==> src/rtl/sad_disparity_ctrl_pkg.sv <==
// Shared definitions for the stereo block-matching controller: FSM state
// type, default geometry and the width helpers used for parameter defaults.
package stereo_pkg;

    typedef enum logic [1:0] {
        ST_IDLE  = 2'd0,
        ST_ISSUE = 2'd1,
        ST_DRAIN = 2'd2,
        ST_DONE  = 2'd3
    } sad_ctrl_state_t;

    localparam int DEF_WIN      = 3;
    localparam int DEF_PIX_W    = 8;
    localparam int DEF_MAX_DISP = 64;

    // Bits needed to hold the largest possible SAD over a WIN x WIN window.
    function automatic int sad_width(input int win, input int pix_w);
        return $clog2(win * win * (2 ** pix_w - 1) + 1);
    endfunction

    // Disparity index width; a single-candidate sweep still needs one bit.
    function automatic int disp_width(input int max_disp);
        return (max_disp > 1) ? $clog2(max_disp) : 1;
    endfunction

endpackage

==> src/rtl/sad_disparity_ctrl_if.sv <==
// Handshake bundle between the disparity controller and its neighbours:
// pixel scheduler, SAD pipeline and disparity-map writer.
interface sad_disparity_ctrl_if
    import stereo_pkg::*;
#(
    parameter int DISP_W = disp_width(DEF_MAX_DISP),
    parameter int SAD_W  = sad_width(DEF_WIN, DEF_PIX_W)
);
    logic              pix_valid;
    logic              pix_ready;
    logic              cand_valid;
    logic [DISP_W-1:0] cand_disp;
    logic              cand_ready;
    logic              sad_valid;
    logic [SAD_W-1:0]  sad_value;
    logic              disp_valid;
    logic [DISP_W-1:0] disp;
    logic [SAD_W-1:0]  disp_sad;
    logic              disp_ready;
    logic              busy;

    // Controller side.
    modport master (
        input  pix_valid, cand_ready, sad_valid, sad_value, disp_ready,
        output pix_ready, cand_valid, cand_disp, disp_valid, disp, disp_sad, busy
    );

    // Environment side (scheduler, SAD pipeline, writer).
    modport slave (
        output pix_valid, cand_ready, sad_valid, sad_value, disp_ready,
        input  pix_ready, cand_valid, cand_disp, disp_valid, disp, disp_sad, busy
    );
endinterface

==> src/rtl/sad_disparity_ctrl_min_tracker.sv <==
// Running-minimum tracker: keeps the best SAD seen so far and the disparity
// that produced it. Strict less-than means ties keep the earliest index.
module sad_min_tracker
    import stereo_pkg::*;
#(
    parameter int DISP_W = 1,
    parameter int SAD_W  = 12
) (
    input  logic              clk,
    input  logic              rst_n,
    input  logic              i_clear,
    input  logic              i_sad_valid,
    input  logic [SAD_W-1:0]  i_sad_value,
    input  logic [DISP_W-1:0] i_idx,
    output logic [DISP_W-1:0] o_best_disp,
    output logic [SAD_W-1:0]  o_best_sad
);
    logic [DISP_W-1:0] r_best_disp;
    logic [SAD_W-1:0]  r_best_sad;
    logic              w_better;

    assign w_better    = i_sad_valid && (i_sad_value < r_best_sad);
    assign o_best_disp = r_best_disp;
    assign o_best_sad  = r_best_sad;

    // Clear to "worse than anything" at job start, otherwise load on improvement.
    always_ff @(posedge clk or negedge rst_n) begin
        if (!rst_n) begin
            r_best_disp <= '0;
            r_best_sad  <= '0;
        end else if (i_clear) begin
            r_best_disp <= '0;
            r_best_sad  <= '1;
        end else if (w_better) begin
            r_best_disp <= i_idx;
            r_best_sad  <= i_sad_value;
        end
    end
endmodule

==> src/rtl/sad_disparity_ctrl.sv <==
// Disparity sweep sequencer: issues candidates 0..MAX_DISP-1 to the SAD
// pipeline, consumes results in order and reports the minimum-SAD disparity.
module sad_disparity_ctrl
    import stereo_pkg::*;
#(
    parameter int WIN      = DEF_WIN,
    parameter int PIX_W    = DEF_PIX_W,
    parameter int MAX_DISP = DEF_MAX_DISP,
    parameter int DISP_W   = disp_width(MAX_DISP),
    parameter int SAD_W    = sad_width(WIN, PIX_W)
) (
    input logic                  clk,
    input logic                  rst_n,
    sad_disparity_ctrl_if.master bus
);
    localparam logic [DISP_W-1:0] LAST_IDX = DISP_W'(MAX_DISP - 1);

    sad_ctrl_state_t   r_state;
    logic              r_pix_ready;
    logic              r_cand_valid;
    logic              r_disp_valid;
    logic              r_busy;
    logic [DISP_W-1:0] r_issue_cnt;
    logic [DISP_W-1:0] r_res_cnt;

    logic              w_clear;
    logic              w_track;
    logic [DISP_W-1:0] w_best_disp;
    logic [SAD_W-1:0]  w_best_sad;

    // Results only count while a sweep is in flight; stray ones are dropped.
    assign w_clear = (r_state == ST_IDLE) && bus.pix_valid;
    assign w_track = bus.sad_valid && ((r_state == ST_ISSUE) || (r_state == ST_DRAIN));

    sad_min_tracker #(
        .DISP_W (DISP_W),
        .SAD_W  (SAD_W)
    ) u_tracker (
        .clk         (clk),
        .rst_n       (rst_n),
        .i_clear     (w_clear),
        .i_sad_valid (w_track),
        .i_sad_value (bus.sad_value),
        .i_idx       (r_res_cnt),
        .o_best_disp (w_best_disp),
        .o_best_sad  (w_best_sad)
    );

    // Sweep FSM with issue/result counters and registered handshake outputs.
    always_ff @(posedge clk or negedge rst_n) begin
        if (!rst_n) begin
            r_state      <= ST_IDLE;
            r_pix_ready  <= 1'b1;
            r_cand_valid <= 1'b0;
            r_disp_valid <= 1'b0;
            r_busy       <= 1'b0;
            r_issue_cnt  <= '0;
            r_res_cnt    <= '0;
        end else begin
            case (r_state)
                ST_IDLE: begin
                    if (bus.pix_valid) begin
                        r_state      <= ST_ISSUE;
                        r_pix_ready  <= 1'b0;
                        r_cand_valid <= 1'b1;
                        r_busy       <= 1'b1;
                        r_issue_cnt  <= '0;
                        r_res_cnt    <= '0;
                    end
                end
                ST_ISSUE: begin
                    if (bus.cand_ready) begin
                        if (r_issue_cnt == LAST_IDX) begin
                            r_state      <= ST_DRAIN;
                            r_cand_valid <= 1'b0;
                        end else begin
                            r_issue_cnt <= r_issue_cnt + 1'b1;
                        end
                    end
                    // A final result here overrides the DRAIN move above.
                    if (bus.sad_valid) begin
                        if (r_res_cnt == LAST_IDX) begin
                            r_state      <= ST_DONE;
                            r_cand_valid <= 1'b0;
                            r_disp_valid <= 1'b1;
                        end else begin
                            r_res_cnt <= r_res_cnt + 1'b1;
                        end
                    end
                end
                ST_DRAIN: begin
                    if (bus.sad_valid) begin
                        if (r_res_cnt == LAST_IDX) begin
                            r_state      <= ST_DONE;
                            r_disp_valid <= 1'b1;
                        end else begin
                            r_res_cnt <= r_res_cnt + 1'b1;
                        end
                    end
                end
                ST_DONE: begin
                    if (bus.disp_ready) begin
                        r_state      <= ST_IDLE;
                        r_disp_valid <= 1'b0;
                        r_busy       <= 1'b0;
                        r_pix_ready  <= 1'b1;
                    end
                end
                default: r_state <= ST_IDLE;
            endcase
        end
    end

    assign bus.pix_ready  = r_pix_ready;
    assign bus.cand_valid = r_cand_valid;
    assign bus.cand_disp  = r_issue_cnt;
    assign bus.disp_valid = r_disp_valid;
    assign bus.disp       = w_best_disp;
    assign bus.disp_sad   = w_best_sad;
    assign bus.busy       = r_busy;
endmodule

==> src/flat_wrapper.sv <==
// flat-port wrapper written by rule: the top's interface ports become plain ports
module sad_disparity_ctrl_flat import stereo_pkg::*;
#(
    parameter int WIN      = DEF_WIN,
    parameter int PIX_W    = DEF_PIX_W,
    parameter int MAX_DISP = DEF_MAX_DISP,
    parameter int DISP_W   = disp_width(MAX_DISP),
    parameter int SAD_W    = sad_width(WIN, PIX_W)
)
  (clk, rst_n, bus_pix_valid, bus_cand_ready, bus_sad_valid, bus_sad_value, bus_disp_ready, bus_pix_ready, bus_cand_valid, bus_cand_disp, bus_disp_valid, bus_disp, bus_disp_sad, bus_busy);
  sad_disparity_ctrl_if #(.DISP_W(DISP_W), .SAD_W(SAD_W)) bus_i ();
  input logic clk;
  input logic rst_n;
  input wire logic [$bits(bus_i.pix_valid)-1:0] bus_pix_valid;
  input wire logic [$bits(bus_i.cand_ready)-1:0] bus_cand_ready;
  input wire logic [$bits(bus_i.sad_valid)-1:0] bus_sad_valid;
  input wire logic [$bits(bus_i.sad_value)-1:0] bus_sad_value;
  input wire logic [$bits(bus_i.disp_ready)-1:0] bus_disp_ready;
  output wire logic [$bits(bus_i.pix_ready)-1:0] bus_pix_ready;
  output wire logic [$bits(bus_i.cand_valid)-1:0] bus_cand_valid;
  output wire logic [$bits(bus_i.cand_disp)-1:0] bus_cand_disp;
  output wire logic [$bits(bus_i.disp_valid)-1:0] bus_disp_valid;
  output wire logic [$bits(bus_i.disp)-1:0] bus_disp;
  output wire logic [$bits(bus_i.disp_sad)-1:0] bus_disp_sad;
  output wire logic [$bits(bus_i.busy)-1:0] bus_busy;
  assign bus_i.pix_valid = bus_pix_valid;
  assign bus_i.cand_ready = bus_cand_ready;
  assign bus_i.sad_valid = bus_sad_valid;
  assign bus_i.sad_value = bus_sad_value;
  assign bus_i.disp_ready = bus_disp_ready;
  assign bus_pix_ready = bus_i.pix_ready;
  assign bus_cand_valid = bus_i.cand_valid;
  assign bus_cand_disp = bus_i.cand_disp;
  assign bus_disp_valid = bus_i.disp_valid;
  assign bus_disp = bus_i.disp;
  assign bus_disp_sad = bus_i.disp_sad;
  assign bus_busy = bus_i.busy;
  sad_disparity_ctrl #(.WIN(WIN), .PIX_W(PIX_W), .MAX_DISP(MAX_DISP), .DISP_W(DISP_W), .SAD_W(SAD_W)) u_core (.clk(clk), .rst_n(rst_n), .bus(bus_i));
endmodule
==> config.mk <==
export PLATFORM = asap7
export DESIGN_NAME = sad_disparity_ctrl_flat
export DESIGN_NICKNAME = d
export VERILOG_FILES = /design/src/rtl/sad_disparity_ctrl_pkg.sv /design/src/rtl/sad_disparity_ctrl_if.sv /design/src/rtl/sad_disparity_ctrl_min_tracker.sv /design/src/rtl/sad_disparity_ctrl.sv /design/src/flat_wrapper.sv
export SDC_FILE = /design/constraint.sdc
export NUM_CORES = 1
export LEC_CHECK = 0
export BUFFER_PORTS_ARGS = -buffer_cell BUFx4_ASAP7_75t_R
export CAP_MARGIN = 20
export CELL_PAD_IN_SITES_DETAIL_PLACEMENT = 0
export CELL_PAD_IN_SITES_GLOBAL_PLACEMENT = 1
export CORE_ASPECT_RATIO = 0.75
export CORE_MARGIN = 1
export CORE_UTILIZATION = 28
export CORNER = TC
export DETAILED_ROUTE_END_ITERATION = 8
export HOLD_SLACK_MARGIN = 10.0
export PLACE_DENSITY = 0.66
export SYNTH_ARGS = -nofsm -noshare
export SYNTH_HDL_FRONTEND = slang
export SYNTH_HIERARCHICAL = 1
export SYNTH_MINIMUM_KEEP_SIZE = 0
export SYNTH_SLANG_ARGS = --single-unit
==> constraint.sdc <==
# times in ps, capacitances in fF
create_clock -name clk -period 480 [get_ports clk]
set_input_delay 24 -clock clk [delete_from_list [all_inputs] [get_ports clk]]
set_output_delay 24 -clock clk [all_outputs]
set_load 3 [all_outputs]
==> After elaboration in Yosys (flattened, before gate mapping) <==
Index checks and enable logic that the tools add are counted.
{ "word_totals": {"reg_bits": 36, "wordCells": 77, "out_inout_bits": 28} }
{ "op_classes": {"mux": 34, "n_reduce_logical": 17, "add_sub_neg": 2, "magnitude_cmp": 1, "n_eq_ne": 14} }
{ "ops": {"columns": ["cell", "count"], "rows": [
  ["two-way mux 6 bit", 7],
  ["two-way mux 12 bit", 2],
  ["case mux 6 bit (2 select lines)", 2],
  ["two-way mux 2 bit", 8],
  ["AND reduction 4 bit", 4],
  ["!= test 2 bit, second input constant", 7],
  ["adder 6 x 1 -> 6 bit, second input constant", 2],
  ["equality test 6 bit, second input constant", 2],
  ["< comparator 12 bit", 1],
  ["two-way mux 1 bit", 10],
  ["nonzero test 2 bit", 5],
  ["case mux 1 bit (2 select lines)", 4],
  ["case mux 2 bit (4 select lines)", 1],
  ["equality test 2 bit, second input constant", 2],
  ["!= test 2 x 1 -> 1 bit, second input constant", 2],
  ["logical AND 1 bit", 3],
  ["AND reduction 3 bit", 1],
  ["equality test 2 x 1 -> 1 bit, second input constant", 1],
  ["logical NOT 2 bit", 1],
  ["AND reduction 2 bit", 1],
  ["OR reduction 2 bit", 1],
  ["logical OR 1 bit", 1]
]} }

==> Depth between registers and ports, before layout <==
Gate-level depths: netlist of run 1.
{ "depth": {"ltp_word": 6, "ltp_mapped": 9} }

==> Modules after synthesis <==
Netlist of run 1, hierarchy kept.
{ "modules_own_cells": {"columns": ["module", "area_per_inst_um2", "seq_area_each_um2", "cells_each", "instances"], "rows": [
  ["sad_min_tracker", 18.152, 6.823, 119, 1],
  ["sad_disparity_ctrl", 16.650, 6.823, 120, 1]
]} }

==> Worst setup path after synthesis of run 1 <==
No wires, ideal clock.
{ "synth_path": {"kind": "reg2reg", "from": "register u_core.r_state[1]", "to": "register u_core.u_tracker.r_best_sad[11] (netlist: u_core/u_tracker/o_best_sad[11])", "path_buffers": 3, "required_time_ps": 461.0, "arrival_ps": 283.3, "path_slack_ps": 177.6, "path_stages_with_launch": 10, "period_less_slack_ps": 302.4, "path_cell_list": "DFFASRHQNx1 > BUFx6f > XOR2x2 > NAND2x1 > INVx1 > OA211x2 > BUFx3 > NAND3x2 > BUFx12f > AO211x2"} }
{ "synth_via": {"elab_chain_cells": 5} }
{ "synth_rtl": {"columns": ["item", "line", "source"], "rows": [
  ["start: declaration", "sad_disparity_ctrl.sv:18", "sad_ctrl_state_t r_state;"],
  ["start signal: assignment", "sad_disparity_ctrl.sv:52", "r_state <= ST_IDLE;"],
  ["start signal: assignment", "sad_disparity_ctrl.sv:63", "r_state <= ST_ISSUE;"],
  ["start signal: assignment", "sad_disparity_ctrl.sv:74", "r_state <= ST_DRAIN;"],
  ["equality test 2 x 1 -> 1 bit / equality test 2 bit (equally long branches)", "sad_disparity_ctrl.sv:33", "assign w_track = bus.sad_valid && ((r_state == ST_ISSUE) || (r_state == ST_DRAIN));"],
  ["logical OR 1 bit (*)", "sad_disparity_ctrl.sv:33", null],
  ["logical AND 1 bit (*)", "sad_disparity_ctrl.sv:33", null],
  ["net u_core.w_track", "sad_disparity_ctrl.sv:27", "logic w_track;"],
  ["logical AND 1 bit (*)", "sad_disparity_ctrl_min_tracker.sv:22", "assign w_better = i_sad_valid && (i_sad_value < r_best_sad);"],
  ["nonzero test 2 bit (no line) (*)", null, null],
  ["end signal: assignment", "sad_disparity_ctrl_min_tracker.sv:36", "r_best_sad <= i_sad_value;"],
  ["end: declaration", "sad_disparity_ctrl_min_tracker.sv:19", "logic [SAD_W-1:0] r_best_sad;"]
]} }
Mark *: on every way through the listed nets, which the timed path passes. The rest lies on a longest branch.
A chain may end at the register's enable or synchronous reset.

==> Final worst setup path of run 1 <==
{ "layout_path": {"from": "register u_core.u_tracker.r_best_sad[5] (netlist: u_core/u_tracker/o_best_sad[5])", "to": "register u_core.u_tracker.r_best_sad[0] (netlist: u_core/u_tracker/o_best_sad[0])"} }
{ "layout_via": {"elab_chain_cells": 3} }
{ "layout_rtl": {"columns": ["item", "line"], "rows": [
  ["< comparator 12 bit", "sad_disparity_ctrl_min_tracker.sv:22"],
  ["logical AND 1 bit", "sad_disparity_ctrl_min_tracker.sv:22"],
  ["nonzero test 2 bit (no line)", null]
]} }
No other way between the ends.

==> impl_metrics.xml, run 1 <==
<?xml version="1.0" encoding="UTF-8"?>
<metrics>
  <group name="run_status">
    <metric name="outcome" unit="">completed</metric>
  </group>
  <group name="timing">
    <metric name="slew_headroom" unit="%">48.2</metric>
    <metric name="grt_setup_unrepaired" unit="">no</metric>
    <metric name="maxSlewViolCount" unit="">0</metric>
    <metric name="maxClockFrequency" unit="GHz">2.62</metric>
    <metric name="clock-skew-final" unit="ps">3.69</metric>
    <metric name="report.final.hold_viol_count" unit="">0</metric>
    <metric name="final_min_period_over_clock_period" unit="%">79.4</metric>
    <metric name="final.setup.tns" unit="ps">0</metric>
    <metric name="timing.final.setup_violations" unit="">0</metric>
    <metric name="period_needed" unit="ps">381</metric>
    <metric name="max_slew.worst_pin.slew" unit="ps">166</metric>
  </group>
  <group name="cells_and_area">
    <metric name="design.final.nets" unit="">346</metric>
    <metric name="share_of_layout_cells_above_drive_strength_1" unit="%">37.4</metric>
    <metric name="fillers" unit="">600</metric>
    <metric name="register_area" unit="um2">13.6</metric>
    <metric name="flow.area_growth_from_synthesis" unit="%">25.2</metric>
    <metric name="layout.core_utilization" unit="%">36.0</metric>
    <metric name="multi_input_comb_area" unit="um2">17.5</metric>
    <metric name="n_antenna_cell" unit="">0</metric>
    <metric name="fin_area" unit="um2">43.6</metric>
  </group>
  <group name="clocking">
    <metric name="clk_latency" unit="ps">55</metric>
    <metric name="clock_sinks" unit="">36</metric>
    <metric name="clockBufferDepth" unit="">2</metric>
    <metric name="cts_max_level" unit="">2</metric>
    <metric name="cts-root-buf" unit="">BUFx4_ASAP7_75t_R</metric>
    <metric name="clk_pin_slew" unit="ps">23</metric>
    <metric name="cts_tree" unit="">done</metric>
    <metric name="cts.repair.resized" unit="">0</metric>
    <metric name="cts_inserted_buffers" unit="">5</metric>
  </group>
  <group name="power_and_ir_drop">
    <metric name="pwr_density_cell" unit="mW/mm2">12800</metric>
    <metric name="max-vdd-ir-drop" unit="V">0.00199</metric>
    <metric name="leak_pwr" unit="nW">29.5</metric>
  </group>
  <group name="floorplanning">
    <metric name="floorplan.die.height" unit="um">11.7</metric>
    <metric name="start_util" unit="%">28.8</metric>
    <metric name="placementRows" unit="">35</metric>
    <metric name="placeableCoreArea" unit="um2">121</metric>
    <metric name="die_w" unit="um">14.9</metric>
    <metric name="design.die.area" unit="um2">173</metric>
    <metric name="ios" unit="">46</metric>
  </group>
  <group name="global_route">
    <metric name="globalRouteTotalUtil" unit="%">4.99</metric>
    <metric name="grt_first_pass_wirelength" unit="um">1140</metric>
    <metric name="first_global_vias" unit="">2396</metric>
    <metric name="gr-total-overflow" unit="">0</metric>
    <metric name="grt_start_max_net_pins" unit="">36</metric>
  </group>
  <group name="setup_path">
    <metric name="critical_path_start_type" unit="">flip-flop</metric>
    <metric name="critical_path.cell_chain" unit="">AO22x2, AO221x1, OR5x1, NAND3x2, AO211x2</metric>
    <metric name="cp_data_arrival_time" unit="ps">420</metric>
    <metric name="critical_path.max_fanout" unit="">19</metric>
    <metric name="path_delay_family" unit="">simple AND/OR/NAND/NOR gates</metric>
    <metric name="worst-path-stages" unit="">5</metric>
    <metric name="timing.setup.critical_path_class" unit="">reg2reg</metric>
    <metric name="critical_path.n_buffers_inverters" unit="">0</metric>
    <metric name="timing.reg2reg.worst_path_depth" unit="">5</metric>
    <metric name="crit_path_max_incr_delay" unit="ps">99</metric>
    <metric name="crit_end_category" unit="">flip-flop</metric>
    <metric name="worst-endpoint-required" unit="ps">519</metric>
    <metric name="timing.critical_path.slowest_stage_cell" unit="">OR5x1_ASAP7_75t_R</metric>
  </group>
  <group name="synth">
    <metric name="synth_seq_area_share" unit="%">39.2</metric>
    <metric name="synth.cell_area" unit="um2">34.8</metric>
    <metric name="ys_seq_elements" unit="">36</metric>
    <metric name="ys_types" unit="">44</metric>
    <metric name="count_of_yosys_warnings_during_synthesis" unit="">34</metric>
    <metric name="synth_cells" unit="">239</metric>
    <metric name="synth-async-reset-ratio" unit="%">100</metric>
    <metric name="synth-main-ff-cell" unit="">DFFASRHQNx1_ASAP7_75t_R</metric>
    <metric name="synth.avg_cell_area" unit="um2">0.146</metric>
  </group>
  <group name="place">
    <metric name="placed_cell_area" unit="um2">41.6</metric>
    <metric name="io_buffer_count" unit="">45</metric>
    <metric name="dp_hpwl" unit="um">514</metric>
    <metric name="routabilityCongestion" unit="">0.526</metric>
  </group>
  <group name="routing">
    <metric name="route.antenna.remaining_nets" unit="">0</metric>
    <metric name="drt_first_iter_violations" unit="">57</metric>
    <metric name="drc" unit="">0</metric>
    <metric name="post_route_wl" unit="um">704</metric>
    <metric name="average_vias_per_placed_instance" unit="">6.44</metric>
    <metric name="routed_wire_length_per_instance" unit="um">1.76</metric>
    <metric name="routed-via-count" unit="">2569</metric>
    <metric name="drtPass1Iterations" unit="">2</metric>
  </group>
  <group name="min_path">
    <metric name="hold-path-cell-count" unit="">3</metric>
    <metric name="hold_path.class" unit="">in2reg</metric>
  </group>
  <group name="run">
    <metric name="max_cap_violations" unit="">0</metric>
  </group>
</metrics>
worst reg2reg max path: cells and delay by family (launching register included):
family / cells / stage delay [ps]
flip-flops: 1 / 67
AND/OR/NAND/NOR: 2 / 187
AO/OA/AOI/OAI: 3 / 111
layout make-up:
cell class                      count  area share [%]
Clock buffer                        7            1.97
Sequential cell                    36            31.3
Inverter                           48            5.02
Multi-Input combinational cell    141            40.2
Tie cell                           36            3.61
Tap cell                           70            4.68
Timing Repair Buffer               60            13.0
Clock inverter                      1           0.167
timing repair:
action,in CTS,in global routing
setup buffers,0,0
hold buffers,10,5
hold endpoints to repair,42,5
cells in the final DEF (no fill, tap or decap), types with 5 or more instances in the layout:
master | Yosys | routed
AND2x2_ASAP7_75t_R | 6 | 6
AND4x1_ASAP7_75t_R | 14 | 14
AND5x1_ASAP7_75t_R | 7 | 7
AO211x2_ASAP7_75t_R | 12 | 12
AO21x1_ASAP7_75t_R | 14 | 14
BUFx2_ASAP7_75t_R | 6 | 15
BUFx4_ASAP7_75t_R | 0 | 50
DFFASRHQNx1_ASAP7_75t_R | 36 | 36
INVx1_ASAP7_75t_R | 44 | 44
NAND2x1_ASAP7_75t_R | 10 | 10
NOR2x1_ASAP7_75t_R | 8 | 8
OA211x2_ASAP7_75t_R | 7 | 7
OAI21x1_ASAP7_75t_R | 5 | 5
OR3x1_ASAP7_75t_R | 10 | 10
TIEHIx1_ASAP7_75t_R | 2 | 36
XOR2x2_ASAP7_75t_R | 5 | 5
metrics by stage:
stage	total power (W)	hold slack [ps]	instances	worst slack, ps
final	0.000556	11.8	399	99.0
after global placement	0.000493	44.8	376	108
after floorplan	0.000425	-2.67	273	178
after CTS	0.000558	10.1	394	103
after global routing	0.000579	10.3	399	84.0
after detailed placement	0.000494	44.6	376	105
power breakdown:
group | total, W | internal (W) | switching (W) | leakage (nW)
combinational | 0.000308 | 0.000159 | 0.000149 | 22.3
sequential | 0.000184 | 0.000140 | 0.0000434 | 6.10
clock | 0.0000637 | 0.0000335 | 0.0000302 | 1.15
logic make-up after synthesis:
family	Yosys count	share of synthesized area, %
AO/OA/AOI/OAI	61	25.4
XOR/XNOR	6	2.76
adder cells (fa/ha/maj)	2	0.754
buffers and inverters	60	10.2
flip-flops	36	39.2
other	2	0.251
AND/OR/NAND/NOR	72	21.4
final timing paths:
check                                                            from                                    endpoint  slack [ps]
max                        u_core/u_tracker/o_best_sad[5]$_DFFE_PN0P_  u_core/u_tracker/o_best_sad[0]$_DFFE_PN0P_          99
min                                                  bus_sad_value[6]  u_core/u_tracker/o_best_sad[6]$_DFFE_PN0P_          12
max reg2reg                u_core/u_tracker/o_best_sad[5]$_DFFE_PN0P_  u_core/u_tracker/o_best_sad[0]$_DFFE_PN0P_          99
min reg2reg                               u_core/bus.busy$_DFFE_PN0P_                 u_core/bus.busy$_DFFE_PN0P_          60
max in group asynchronous                                       rst_n  u_core/u_tracker/o_best_sad[3]$_DFFE_PN0P_         380
min in group asynchronous                                       rst_n            u_core/bus.pix_ready$_DFFE_PN1P_          25
cells in the mapped netlist, types with 3 or more instances:
cell type / number / area [um2]
AND2x2_ASAP7_75t_R: 6 / 0.525
AND4x1_ASAP7_75t_R: 14 / 1.43
AND5x1_ASAP7_75t_R: 7 / 0.816
AO211x2_ASAP7_75t_R: 12 / 2.80
AO21x1_ASAP7_75t_R: 14 / 1.22
AO31x2_ASAP7_75t_R: 3 / 0.700
AOI21x1_ASAP7_75t_R: 4 / 0.467
AOI22x1_ASAP7_75t_R: 3 / 0.437
BUFx2_ASAP7_75t_R: 6 / 0.437
BUFx6f_ASAP7_75t_R: 4 / 0.583
DFFASRHQNx1_ASAP7_75t_R: 36 / 13.6
INVx1_ASAP7_75t_R: 44 / 1.92
INVx2_ASAP7_75t_R: 3 / 0.175
NAND2x1_ASAP7_75t_R: 10 / 0.875
NOR2x1_ASAP7_75t_R: 8 / 0.700
OA211x2_ASAP7_75t_R: 7 / 0.816
OA21x2_ASAP7_75t_R: 3 / 0.306
OAI21x1_ASAP7_75t_R: 5 / 0.583
OAI22x1_ASAP7_75t_R: 3 / 0.437
OR2x2_ASAP7_75t_R: 3 / 0.262
OR3x1_ASAP7_75t_R: 10 / 0.875
XOR2x2_ASAP7_75t_R: 5 / 0.802
state kept, by name (all words and copies together), names as in the netlist:
register and flops:
u_core/u_tracker/o_best_disp 6, u_core/bus.cand_disp 6, u_core/r_res_cnt 6, u_core/bus.pix_ready 1, u_core/bus.cand_valid 1, u_core/bus.busy 1
u_core/r_state 2, u_core/bus.disp_valid 1, u_core/u_tracker/o_best_sad 12
layer usage:
layer	GRT usage, %	vias to the layer above	routed length, um	share of wire, %
M1	-	973	-	-
M2	12.4	1433	304	43
M3	9.11	123	319	45
M4	1.10	40	41	5.8
M5	1.90	0	39	5.5
M6	0	0	0	0
M7	0	-	0	0
Note: power is estimated with default switching activity, not from simulation.
==> run 2, diff against run 1 <==
--- a/config.mk
+++ b/config.mk
@@ -15,7 +15,7 @@
 export CORNER = TC
 export DETAILED_ROUTE_END_ITERATION = 8
 export HOLD_SLACK_MARGIN = 10.0
-export PLACE_DENSITY = 0.66
+export PLACE_DENSITY = 0.67
 export SYNTH_ARGS = -nofsm -noshare
 export SYNTH_HDL_FRONTEND = slang
 export SYNTH_HIERARCHICAL = 1
==> constraint.sdc (replaced) <==
# times in ps, capacitances in fF
create_clock -name clk -period 330 [get_ports clk]
set_input_delay 16.5 -clock clk [delete_from_list [all_inputs] [get_ports clk]]
set_output_delay 16.5 -clock clk [all_outputs]
set_load 3 [all_outputs]
==> run 2 against run 1 <==
Compared with the run above: hold slack gained 1.1 ps; core utilization up 0.71 points; global-route usage up 0.20 points; final cell count up 2.5%; critical endpoint is now u_core/u_tracker/o_best_sad[11]$_DFFE_PN0P_.
==> impl_metrics.xml, run 2 (synthesized netlist as in run 1, its figures left out) <==
<?xml version="1.0" encoding="UTF-8"?>
<metrics>
  <group name="run_status">
    <metric name="outcome" unit="">completed</metric>
  </group>
  <group name="clocking">
    <metric name="clockBufferDepth" unit="">2</metric>
    <metric name="clk_pin_slew" unit="ps">21</metric>
    <metric name="cts_tree" unit="">done</metric>
    <metric name="cts_max_level" unit="">2</metric>
    <metric name="cts_inserted_buffers" unit="">5</metric>
    <metric name="cts-root-buf" unit="">BUFx4_ASAP7_75t_R</metric>
    <metric name="clock_sinks" unit="">36</metric>
    <metric name="clk_latency" unit="ps">55</metric>
    <metric name="post-cts-setup-buffer-count" unit="">0</metric>
  </group>
  <group name="floorplanning">
    <metric name="die_w" unit="um">14.9</metric>
    <metric name="start_util" unit="%">28.8</metric>
    <metric name="design.die.area" unit="um2">173</metric>
    <metric name="placementRows" unit="">35</metric>
    <metric name="floorplan.die.height" unit="um">11.7</metric>
    <metric name="placeableCoreArea" unit="um2">121</metric>
    <metric name="ios" unit="">46</metric>
  </group>
  <group name="routing">
    <metric name="route.antenna.remaining_nets" unit="">0</metric>
    <metric name="drtPass1Iterations" unit="">3</metric>
    <metric name="drt_first_iter_violations" unit="">64</metric>
    <metric name="average_vias_per_placed_instance" unit="">6.39</metric>
    <metric name="routed_wire_length_per_instance" unit="um">1.76</metric>
    <metric name="routed-via-count" unit="">2615</metric>
    <metric name="drc" unit="">0</metric>
    <metric name="post_route_wl" unit="um">721</metric>
  </group>
  <group name="cells_and_area">
    <metric name="flip_flop_count_of_the_largest_register_after_layout" unit="">12</metric>
    <metric name="n_antenna_cell" unit="">0</metric>
    <metric name="share_of_layout_cells_above_drive_strength_1" unit="%">39.2</metric>
    <metric name="most_used_cells_in_the_layout_excluding_fill_and_tap_cells" unit="">50 x BUFx4_ASAP7_75t_R, 44 x INVx1_ASAP7_75t_R, 36 x DFFASRHQNx1_ASAP7_75t_R, 36 x TIEHIx1_ASAP7_75t_R, 17 x BUFx2_ASAP7_75t_R</metric>
    <metric name="multi_input_comb_area" unit="um2">17.5</metric>
    <metric name="register_area" unit="um2">13.6</metric>
    <metric name="fillers" unit="">586</metric>
    <metric name="flow.area_growth_from_synthesis" unit="%">27.7</metric>
    <metric name="layout.cells.most_common" unit="">BUFx4_ASAP7_75t_R</metric>
    <metric name="design.final.nets" unit="">357</metric>
  </group>
  <group name="timing">
    <metric name="maxSlewViolCount" unit="">0</metric>
    <metric name="maxClockFrequency" unit="GHz">3.23</metric>
    <metric name="report.final.hold_viol_count" unit="">0</metric>
    <metric name="slew_headroom" unit="%">46.7</metric>
    <metric name="max_slew.worst_pin.slew" unit="ps">171</metric>
    <metric name="final.setup.tns" unit="ps">0</metric>
    <metric name="clock-skew-final" unit="ps">3.75</metric>
    <metric name="period_needed" unit="ps">309</metric>
    <metric name="finalWorstSetupSlack" unit="ps">20.7</metric>
    <metric name="timing.final.setup_violations" unit="">0</metric>
    <metric name="final_min_period_over_clock_period" unit="%">93.7</metric>
    <metric name="grt_setup_unrepaired" unit="">no</metric>
    <metric name="hold-worst-slack" unit="ps">12.9</metric>
  </group>
  <group name="power_and_ir_drop">
    <metric name="power.share.clock" unit="%">10.9</metric>
    <metric name="switching_power" unit="W">0.000328</metric>
    <metric name="switching_share" unit="%">39.9</metric>
    <metric name="max-vdd-ir-drop" unit="V">0.00259</metric>
    <metric name="part_of_the_total_power_dissipated_in_combinational_logic" unit="%">58.1</metric>
    <metric name="power.share.sequential" unit="%">31.0</metric>
    <metric name="cell_internal_pwr" unit="W">0.000495</metric>
    <metric name="leak_pwr" unit="nW">31.0</metric>
    <metric name="pwr_density_cell" unit="mW/mm2">18500</metric>
  </group>
  <group name="min_path">
    <metric name="hp-start" unit="">bus_disp_ready</metric>
    <metric name="hold_path.class" unit="">in2reg</metric>
  </group>
  <group name="setup_path">
    <metric name="critical_path.cell_chain" unit="">XOR2x2, NAND2x1, INVx1, OA211x2, NAND3x2, AO211x2</metric>
    <metric name="r2r-start" unit="">u_core/r_state[0]$_DFFE_PN0P_</metric>
    <metric name="crit_end_category" unit="">flip-flop</metric>
    <metric name="timing.critical_path.slowest_stage_cell" unit="">DFFASRHQNx1_ASAP7_75t_R</metric>
    <metric name="critical_path.n_buffers_inverters" unit="">1</metric>
    <metric name="critPathLaunch" unit="">u_core/r_state[0]$_DFFE_PN0P_</metric>
    <metric name="critical_path.max_fanout" unit="">18</metric>
    <metric name="cp_data_arrival_time" unit="ps">347</metric>
    <metric name="crit_path_max_incr_delay" unit="ps">65</metric>
    <metric name="timing.setup.critical_path_class" unit="">reg2reg</metric>
    <metric name="critical_path_start_type" unit="">flip-flop</metric>
    <metric name="path_delay_family" unit="">compound AO/OA/AOI/OAI gates</metric>
    <metric name="worst-endpoint-required" unit="ps">368</metric>
  </group>
  <group name="global_route">
    <metric name="gr-total-overflow" unit="">0</metric>
    <metric name="globalRouteTotalUtil" unit="%">5.20</metric>
    <metric name="first_global_vias" unit="">2521</metric>
    <metric name="grt_first_pass_wirelength" unit="um">1180</metric>
    <metric name="grt_start_max_net_pins" unit="">37</metric>
  </group>
  <group name="place">
    <metric name="dp_hpwl" unit="um">549</metric>
    <metric name="routabilityCongestion" unit="">0.525</metric>
    <metric name="dp_slack" unit="ps">25.8</metric>
    <metric name="io_buffer_count" unit="">45</metric>
  </group>
  <group name="run">
    <metric name="max_cap_violations" unit="">0</metric>
  </group>
</metrics>
## run 2: cell types whose count changed in the layout (fill, tap and decap cells not counted)
cell,before,now
INVx3_ASAP7_75t_R,1,0
BUFx3_ASAP7_75t_R,0,9
BUFx2_ASAP7_75t_R,15,17
## run 2: final timing paths
path,depth (start not counted),slack (ps),end
setup / recovery,6,21,u_core/u_tracker/o_best_sad[11]$_DFFE_PN0P_
hold / removal,4,13,u_core/r_state[1]$_DFFE_PN0P_
setup reg to reg,6,21,u_core/u_tracker/o_best_sad[11]$_DFFE_PN0P_
hold reg to reg,1,61,u_core/bus.busy$_DFFE_PN0P_
max in group asynchronous,3,228,u_core/bus.pix_ready$_DFFE_PN1P_
min in group asynchronous,3,21,u_core/bus.cand_disp[2]$_DFFE_PN0P_
## run 2: through the flow
stage | area [um2] | util [%] | cells | power (W)
floorplan | 36.3 | - | 273 | 0.000619
global placement | 42.3 | 35.0 | 385 | 0.000731
detailed placement | 42.3 | 35.0 | 385 | 0.000735
CTS | 44.4 | 36.7 | 409 | 0.000827
global route | 44.4 | 36.7 | 409 | 0.000856
finish | 44.4 | 36.7 | 409 | 0.000823
## run 2: what timing repair did
action / CTS / global route
hold endpoints to repair: 53 / 0
gates resized for setup: 0 / 0
hold buffers: 17 / 0
## run 2: final cells by class
cell class,count,share of cell area [%]
timing repair buffer,71,14.9
clock buffer,7,1.94
inverter,48,4.92
tap,70,4.59
multi-input combinational,141,39.4
sequential,36,30.7
tie,36,3.54
## run 2: worst min-delay path, stage by stage
cell,delay (ps)
BUFx2_ASAP7_75t_R,13
BUFx4_ASAP7_75t_R,23
AO21x1_ASAP7_75t_R,20
NAND2x1_ASAP7_75t_R,10
## run 2: power groups by stage
stage / Combinational, W / Clock (W) / Sequential, W
4_1_cts: 0.000481 / 0.0000914 / 0.000255
5_1_grt: 0.000502 / 0.0000955 / 0.000259
3_3_place_gp: 0.000474 / 0 / 0.000257
6_report: 0.000478 / 0.0000901 / 0.000255
2_1_floorplan: 0.000366 / 0 / 0.000252
3_5_place_dp: 0.000476 / 0 / 0.000258
## run 2: layer usage
| layer | vias to the layer above | routed length, um | GRT usage [%] |
|---|---|---|---|
| M3 | 127 | 345 | 10.1 |
| M6 | 0 | 0 | 0 |
| M1 | 994 | - | - |
| M7 | - | 0 | 0 |
| M2 | 1451 | 301 | 12.2 |
| M5 | 0 | 38 | 1.88 |
| M4 | 43 | 35 | 1.17 |
==> run 3, diff against run 2 <==
--- a/config.mk
+++ b/config.mk
@@ -21,3 +21,4 @@
 export SYNTH_HIERARCHICAL = 1
 export SYNTH_MINIMUM_KEEP_SIZE = 0
 export SYNTH_SLANG_ARGS = --single-unit
+export TNS_END_PERCENT = 20
==> constraint.sdc (replaced) <==
# times in ps, capacitances in fF
create_clock -name clk -period 330 [get_ports clk]
set_input_delay 33 -clock clk [delete_from_list [all_inputs] [get_ports clk]]
set_output_delay 33 -clock clk [all_outputs]
set_load 3 [all_outputs]
==> run 3 against run 2 <==
Compared with the run above: global-route usage hardly changed; largest power group unchanged; final cell count is 3.2% lower; sequential power hardly changed; non-clock buffer count is 13 lower; highest routed layer unchanged; clock power hardly changed; first-iteration DRC count is 4.7% higher; hold slack worse by 0.72 ps.
==> impl_metrics.xml, run 3 (synthesized netlist as in run 1, its figures left out) <==
<?xml version="1.0" encoding="UTF-8"?>
<metrics>
  <group name="clocking">
    <metric name="post-cts-setup-buffer-count" unit="">0</metric>
    <metric name="clockBufferDepth" unit="">2</metric>
    <metric name="clock_sinks" unit="">36</metric>
    <metric name="clk_latency" unit="ps">55</metric>
    <metric name="cts-root-buf" unit="">BUFx4_ASAP7_75t_R</metric>
    <metric name="cts_tree" unit="">done</metric>
    <metric name="ctsHoldBuffers" unit="">3</metric>
    <metric name="cts.repair.resized" unit="">0</metric>
    <metric name="clk_pin_slew" unit="ps">22</metric>
    <metric name="cts_max_level" unit="">2</metric>
    <metric name="cts_inserted_buffers" unit="">5</metric>
  </group>
  <group name="floorplanning">
    <metric name="ios" unit="">46</metric>
    <metric name="floorplan.die.height" unit="um">11.7</metric>
    <metric name="placementRows" unit="">35</metric>
    <metric name="placeableCoreArea" unit="um2">121</metric>
    <metric name="die_w" unit="um">14.9</metric>
    <metric name="start_util" unit="%">28.8</metric>
    <metric name="design.die.area" unit="um2">173</metric>
  </group>
  <group name="setup_path">
    <metric name="crit_end_category" unit="">flip-flop</metric>
    <metric name="critical_path.max_fanout" unit="">18</metric>
    <metric name="timing.reg2reg.worst_path_depth" unit="">6</metric>
    <metric name="timing.setup.critical_path_class" unit="">reg2reg</metric>
    <metric name="critical_path_start_type" unit="">flip-flop</metric>
    <metric name="cp_data_arrival_time" unit="ps">348</metric>
    <metric name="worst-endpoint-required" unit="ps">368</metric>
  </group>
  <group name="timing">
    <metric name="final_min_period_over_clock_period" unit="%">94.0</metric>
    <metric name="report.final.hold_viol_count" unit="">0</metric>
    <metric name="maxClockFrequency" unit="GHz">3.23</metric>
    <metric name="grt_setup_unrepaired" unit="">no</metric>
    <metric name="final.setup.tns" unit="ps">0</metric>
    <metric name="period_needed" unit="ps">310</metric>
    <metric name="max_slew.worst_pin.slew" unit="ps">89.4</metric>
    <metric name="slew_headroom" unit="%">72.1</metric>
    <metric name="hold-worst-slack" unit="ps">12.2</metric>
    <metric name="clock-skew-final" unit="ps">3.20</metric>
    <metric name="timing.final.setup_violations" unit="">0</metric>
    <metric name="maxSlewViolCount" unit="">0</metric>
  </group>
  <group name="routing">
    <metric name="routed_wire_length_per_instance" unit="um">1.83</metric>
    <metric name="post_route_wl" unit="um">725</metric>
    <metric name="route.antenna.remaining_nets" unit="">0</metric>
    <metric name="drt_first_iter_violations" unit="">67</metric>
    <metric name="drc" unit="">0</metric>
    <metric name="routed-via-count" unit="">2559</metric>
    <metric name="average_vias_per_placed_instance" unit="">6.46</metric>
    <metric name="drtPass1Iterations" unit="">3</metric>
  </group>
  <group name="run">
    <metric name="max_cap_violations" unit="">0</metric>
  </group>
  <group name="global_route">
    <metric name="first_global_vias" unit="">2431</metric>
    <metric name="gr-total-overflow" unit="">0</metric>
    <metric name="grt_start_max_net_pins" unit="">21</metric>
    <metric name="globalRouteTotalUtil" unit="%">5.20</metric>
    <metric name="grt_first_pass_wirelength" unit="um">1170</metric>
  </group>
  <group name="power_and_ir_drop">
    <metric name="post-layout-total-power" unit="W">0.000821</metric>
    <metric name="leak_pwr" unit="nW">30.1</metric>
    <metric name="pwr_density_cell" unit="mW/mm2">18900</metric>
    <metric name="max-vdd-ir-drop" unit="V">0.00257</metric>
  </group>
  <group name="cells_and_area">
    <metric name="fillers" unit="">588</metric>
    <metric name="n_antenna_cell" unit="">0</metric>
    <metric name="layout.core_utilization" unit="%">36.0</metric>
    <metric name="register_area" unit="um2">13.6</metric>
    <metric name="layout.cells.most_common" unit="">BUFx4_ASAP7_75t_R</metric>
    <metric name="multi_input_comb_area" unit="um2">17.5</metric>
    <metric name="flip_flop_count_of_the_largest_register_after_layout" unit="">12</metric>
    <metric name="fin_area" unit="um2">43.5</metric>
    <metric name="most_used_cells_in_the_layout_excluding_fill_and_tap_cells" unit="">50 x BUFx4_ASAP7_75t_R, 44 x INVx1_ASAP7_75t_R, 36 x DFFASRHQNx1_ASAP7_75t_R, 36 x TIEHIx1_ASAP7_75t_R</metric>
    <metric name="design.final.nets" unit="">344</metric>
    <metric name="share_of_layout_cells_above_drive_strength_1" unit="%">36.8</metric>
    <metric name="flow.area_growth_from_synthesis" unit="%">25.0</metric>
  </group>
  <group name="place">
    <metric name="io_buffer_count" unit="">45</metric>
    <metric name="dp_hpwl" unit="um">549</metric>
    <metric name="routabilityCongestion" unit="">0.525</metric>
    <metric name="placed_cell_area" unit="um2">42.3</metric>
  </group>
  <group name="min_path">
    <metric name="hold_path.class" unit="">in2async</metric>
  </group>
  <group name="run_status">
    <metric name="outcome" unit="">completed</metric>
  </group>
</metrics>
[run 3: path summary, 6_finish.rpt]
path,startpoint,end,slack [ps]
worst max-delay path,u_core/r_state[0]$_DFFE_PN0P_,u_core/u_tracker/o_best_sad[11]$_DFFE_PN0P_,20
worst min-delay path,rst_n,u_core/r_state[1]$_DFFE_PN0P_,12
worst max register to register,u_core/r_state[0]$_DFFE_PN0P_,u_core/u_tracker/o_best_sad[11]$_DFFE_PN0P_,20
worst min register to register,u_core/bus.busy$_DFFE_PN0P_,u_core/bus.busy$_DFFE_PN0P_,61
max in group asynchronous,rst_n,u_core/bus.disp_valid$_DFFE_PN0P_,240
min in group clk,bus_sad_value[3],u_core/u_tracker/o_best_sad[3]$_DFFE_PN0P_,19
[run 3: report_power, final]
group / internal (W) / total [W] / switching, W / leakage, nW
Combinational: 0.000241 / 0.000476 / 0.000234 / 22.9
Clock: 0.0000476 / 0.0000902 / 0.0000426 / 1.07
Sequential: 0.000204 / 0.000255 / 0.0000511 / 6.10
Total: 0.000493 / 0.000821 / 0.000328 / 30.1
[run 3: through the flow]
step                      instances  worst slack (ps)
after global routing            396              11.0
final                           396              19.9
after global placement          385              31.4
after floorplan                 273              27.6
after detailed placement        385              25.8
after CTS                       395              22.4
[run 3: area by class of cell]
cell class	instances	area share, %
Clock buffer	7	1.98
Sequential cell	36	31.4
Multi-Input combinational cell	141	40.3
Tap cell	70	4.69
Tie cell	36	3.62
Timing Repair Buffer	58	13.0
Inverter	48	5.03
[run 3: critical path: stages, from the launching register on]
cell                     delay, ps
DFFASRHQNx1_ASAP7_75t_R         65
XOR2x2_ASAP7_75t_R              35
NAND2x1_ASAP7_75t_R             20
INVx1_ASAP7_75t_R               11
OA211x2_ASAP7_75t_R             58
NAND3x2_ASAP7_75t_R             58
AO211x2_ASAP7_75t_R             41
[run 3: routing by layer]
layer  vias up  routed length [um]  track usage [%]
M2        1419                 302             12.3
M1         968                   -                -
M5           0                  40             1.98
M4          43                  37             1.21
M7           -                   0                0
M3         129                 345             9.91
M6           0                   0                0
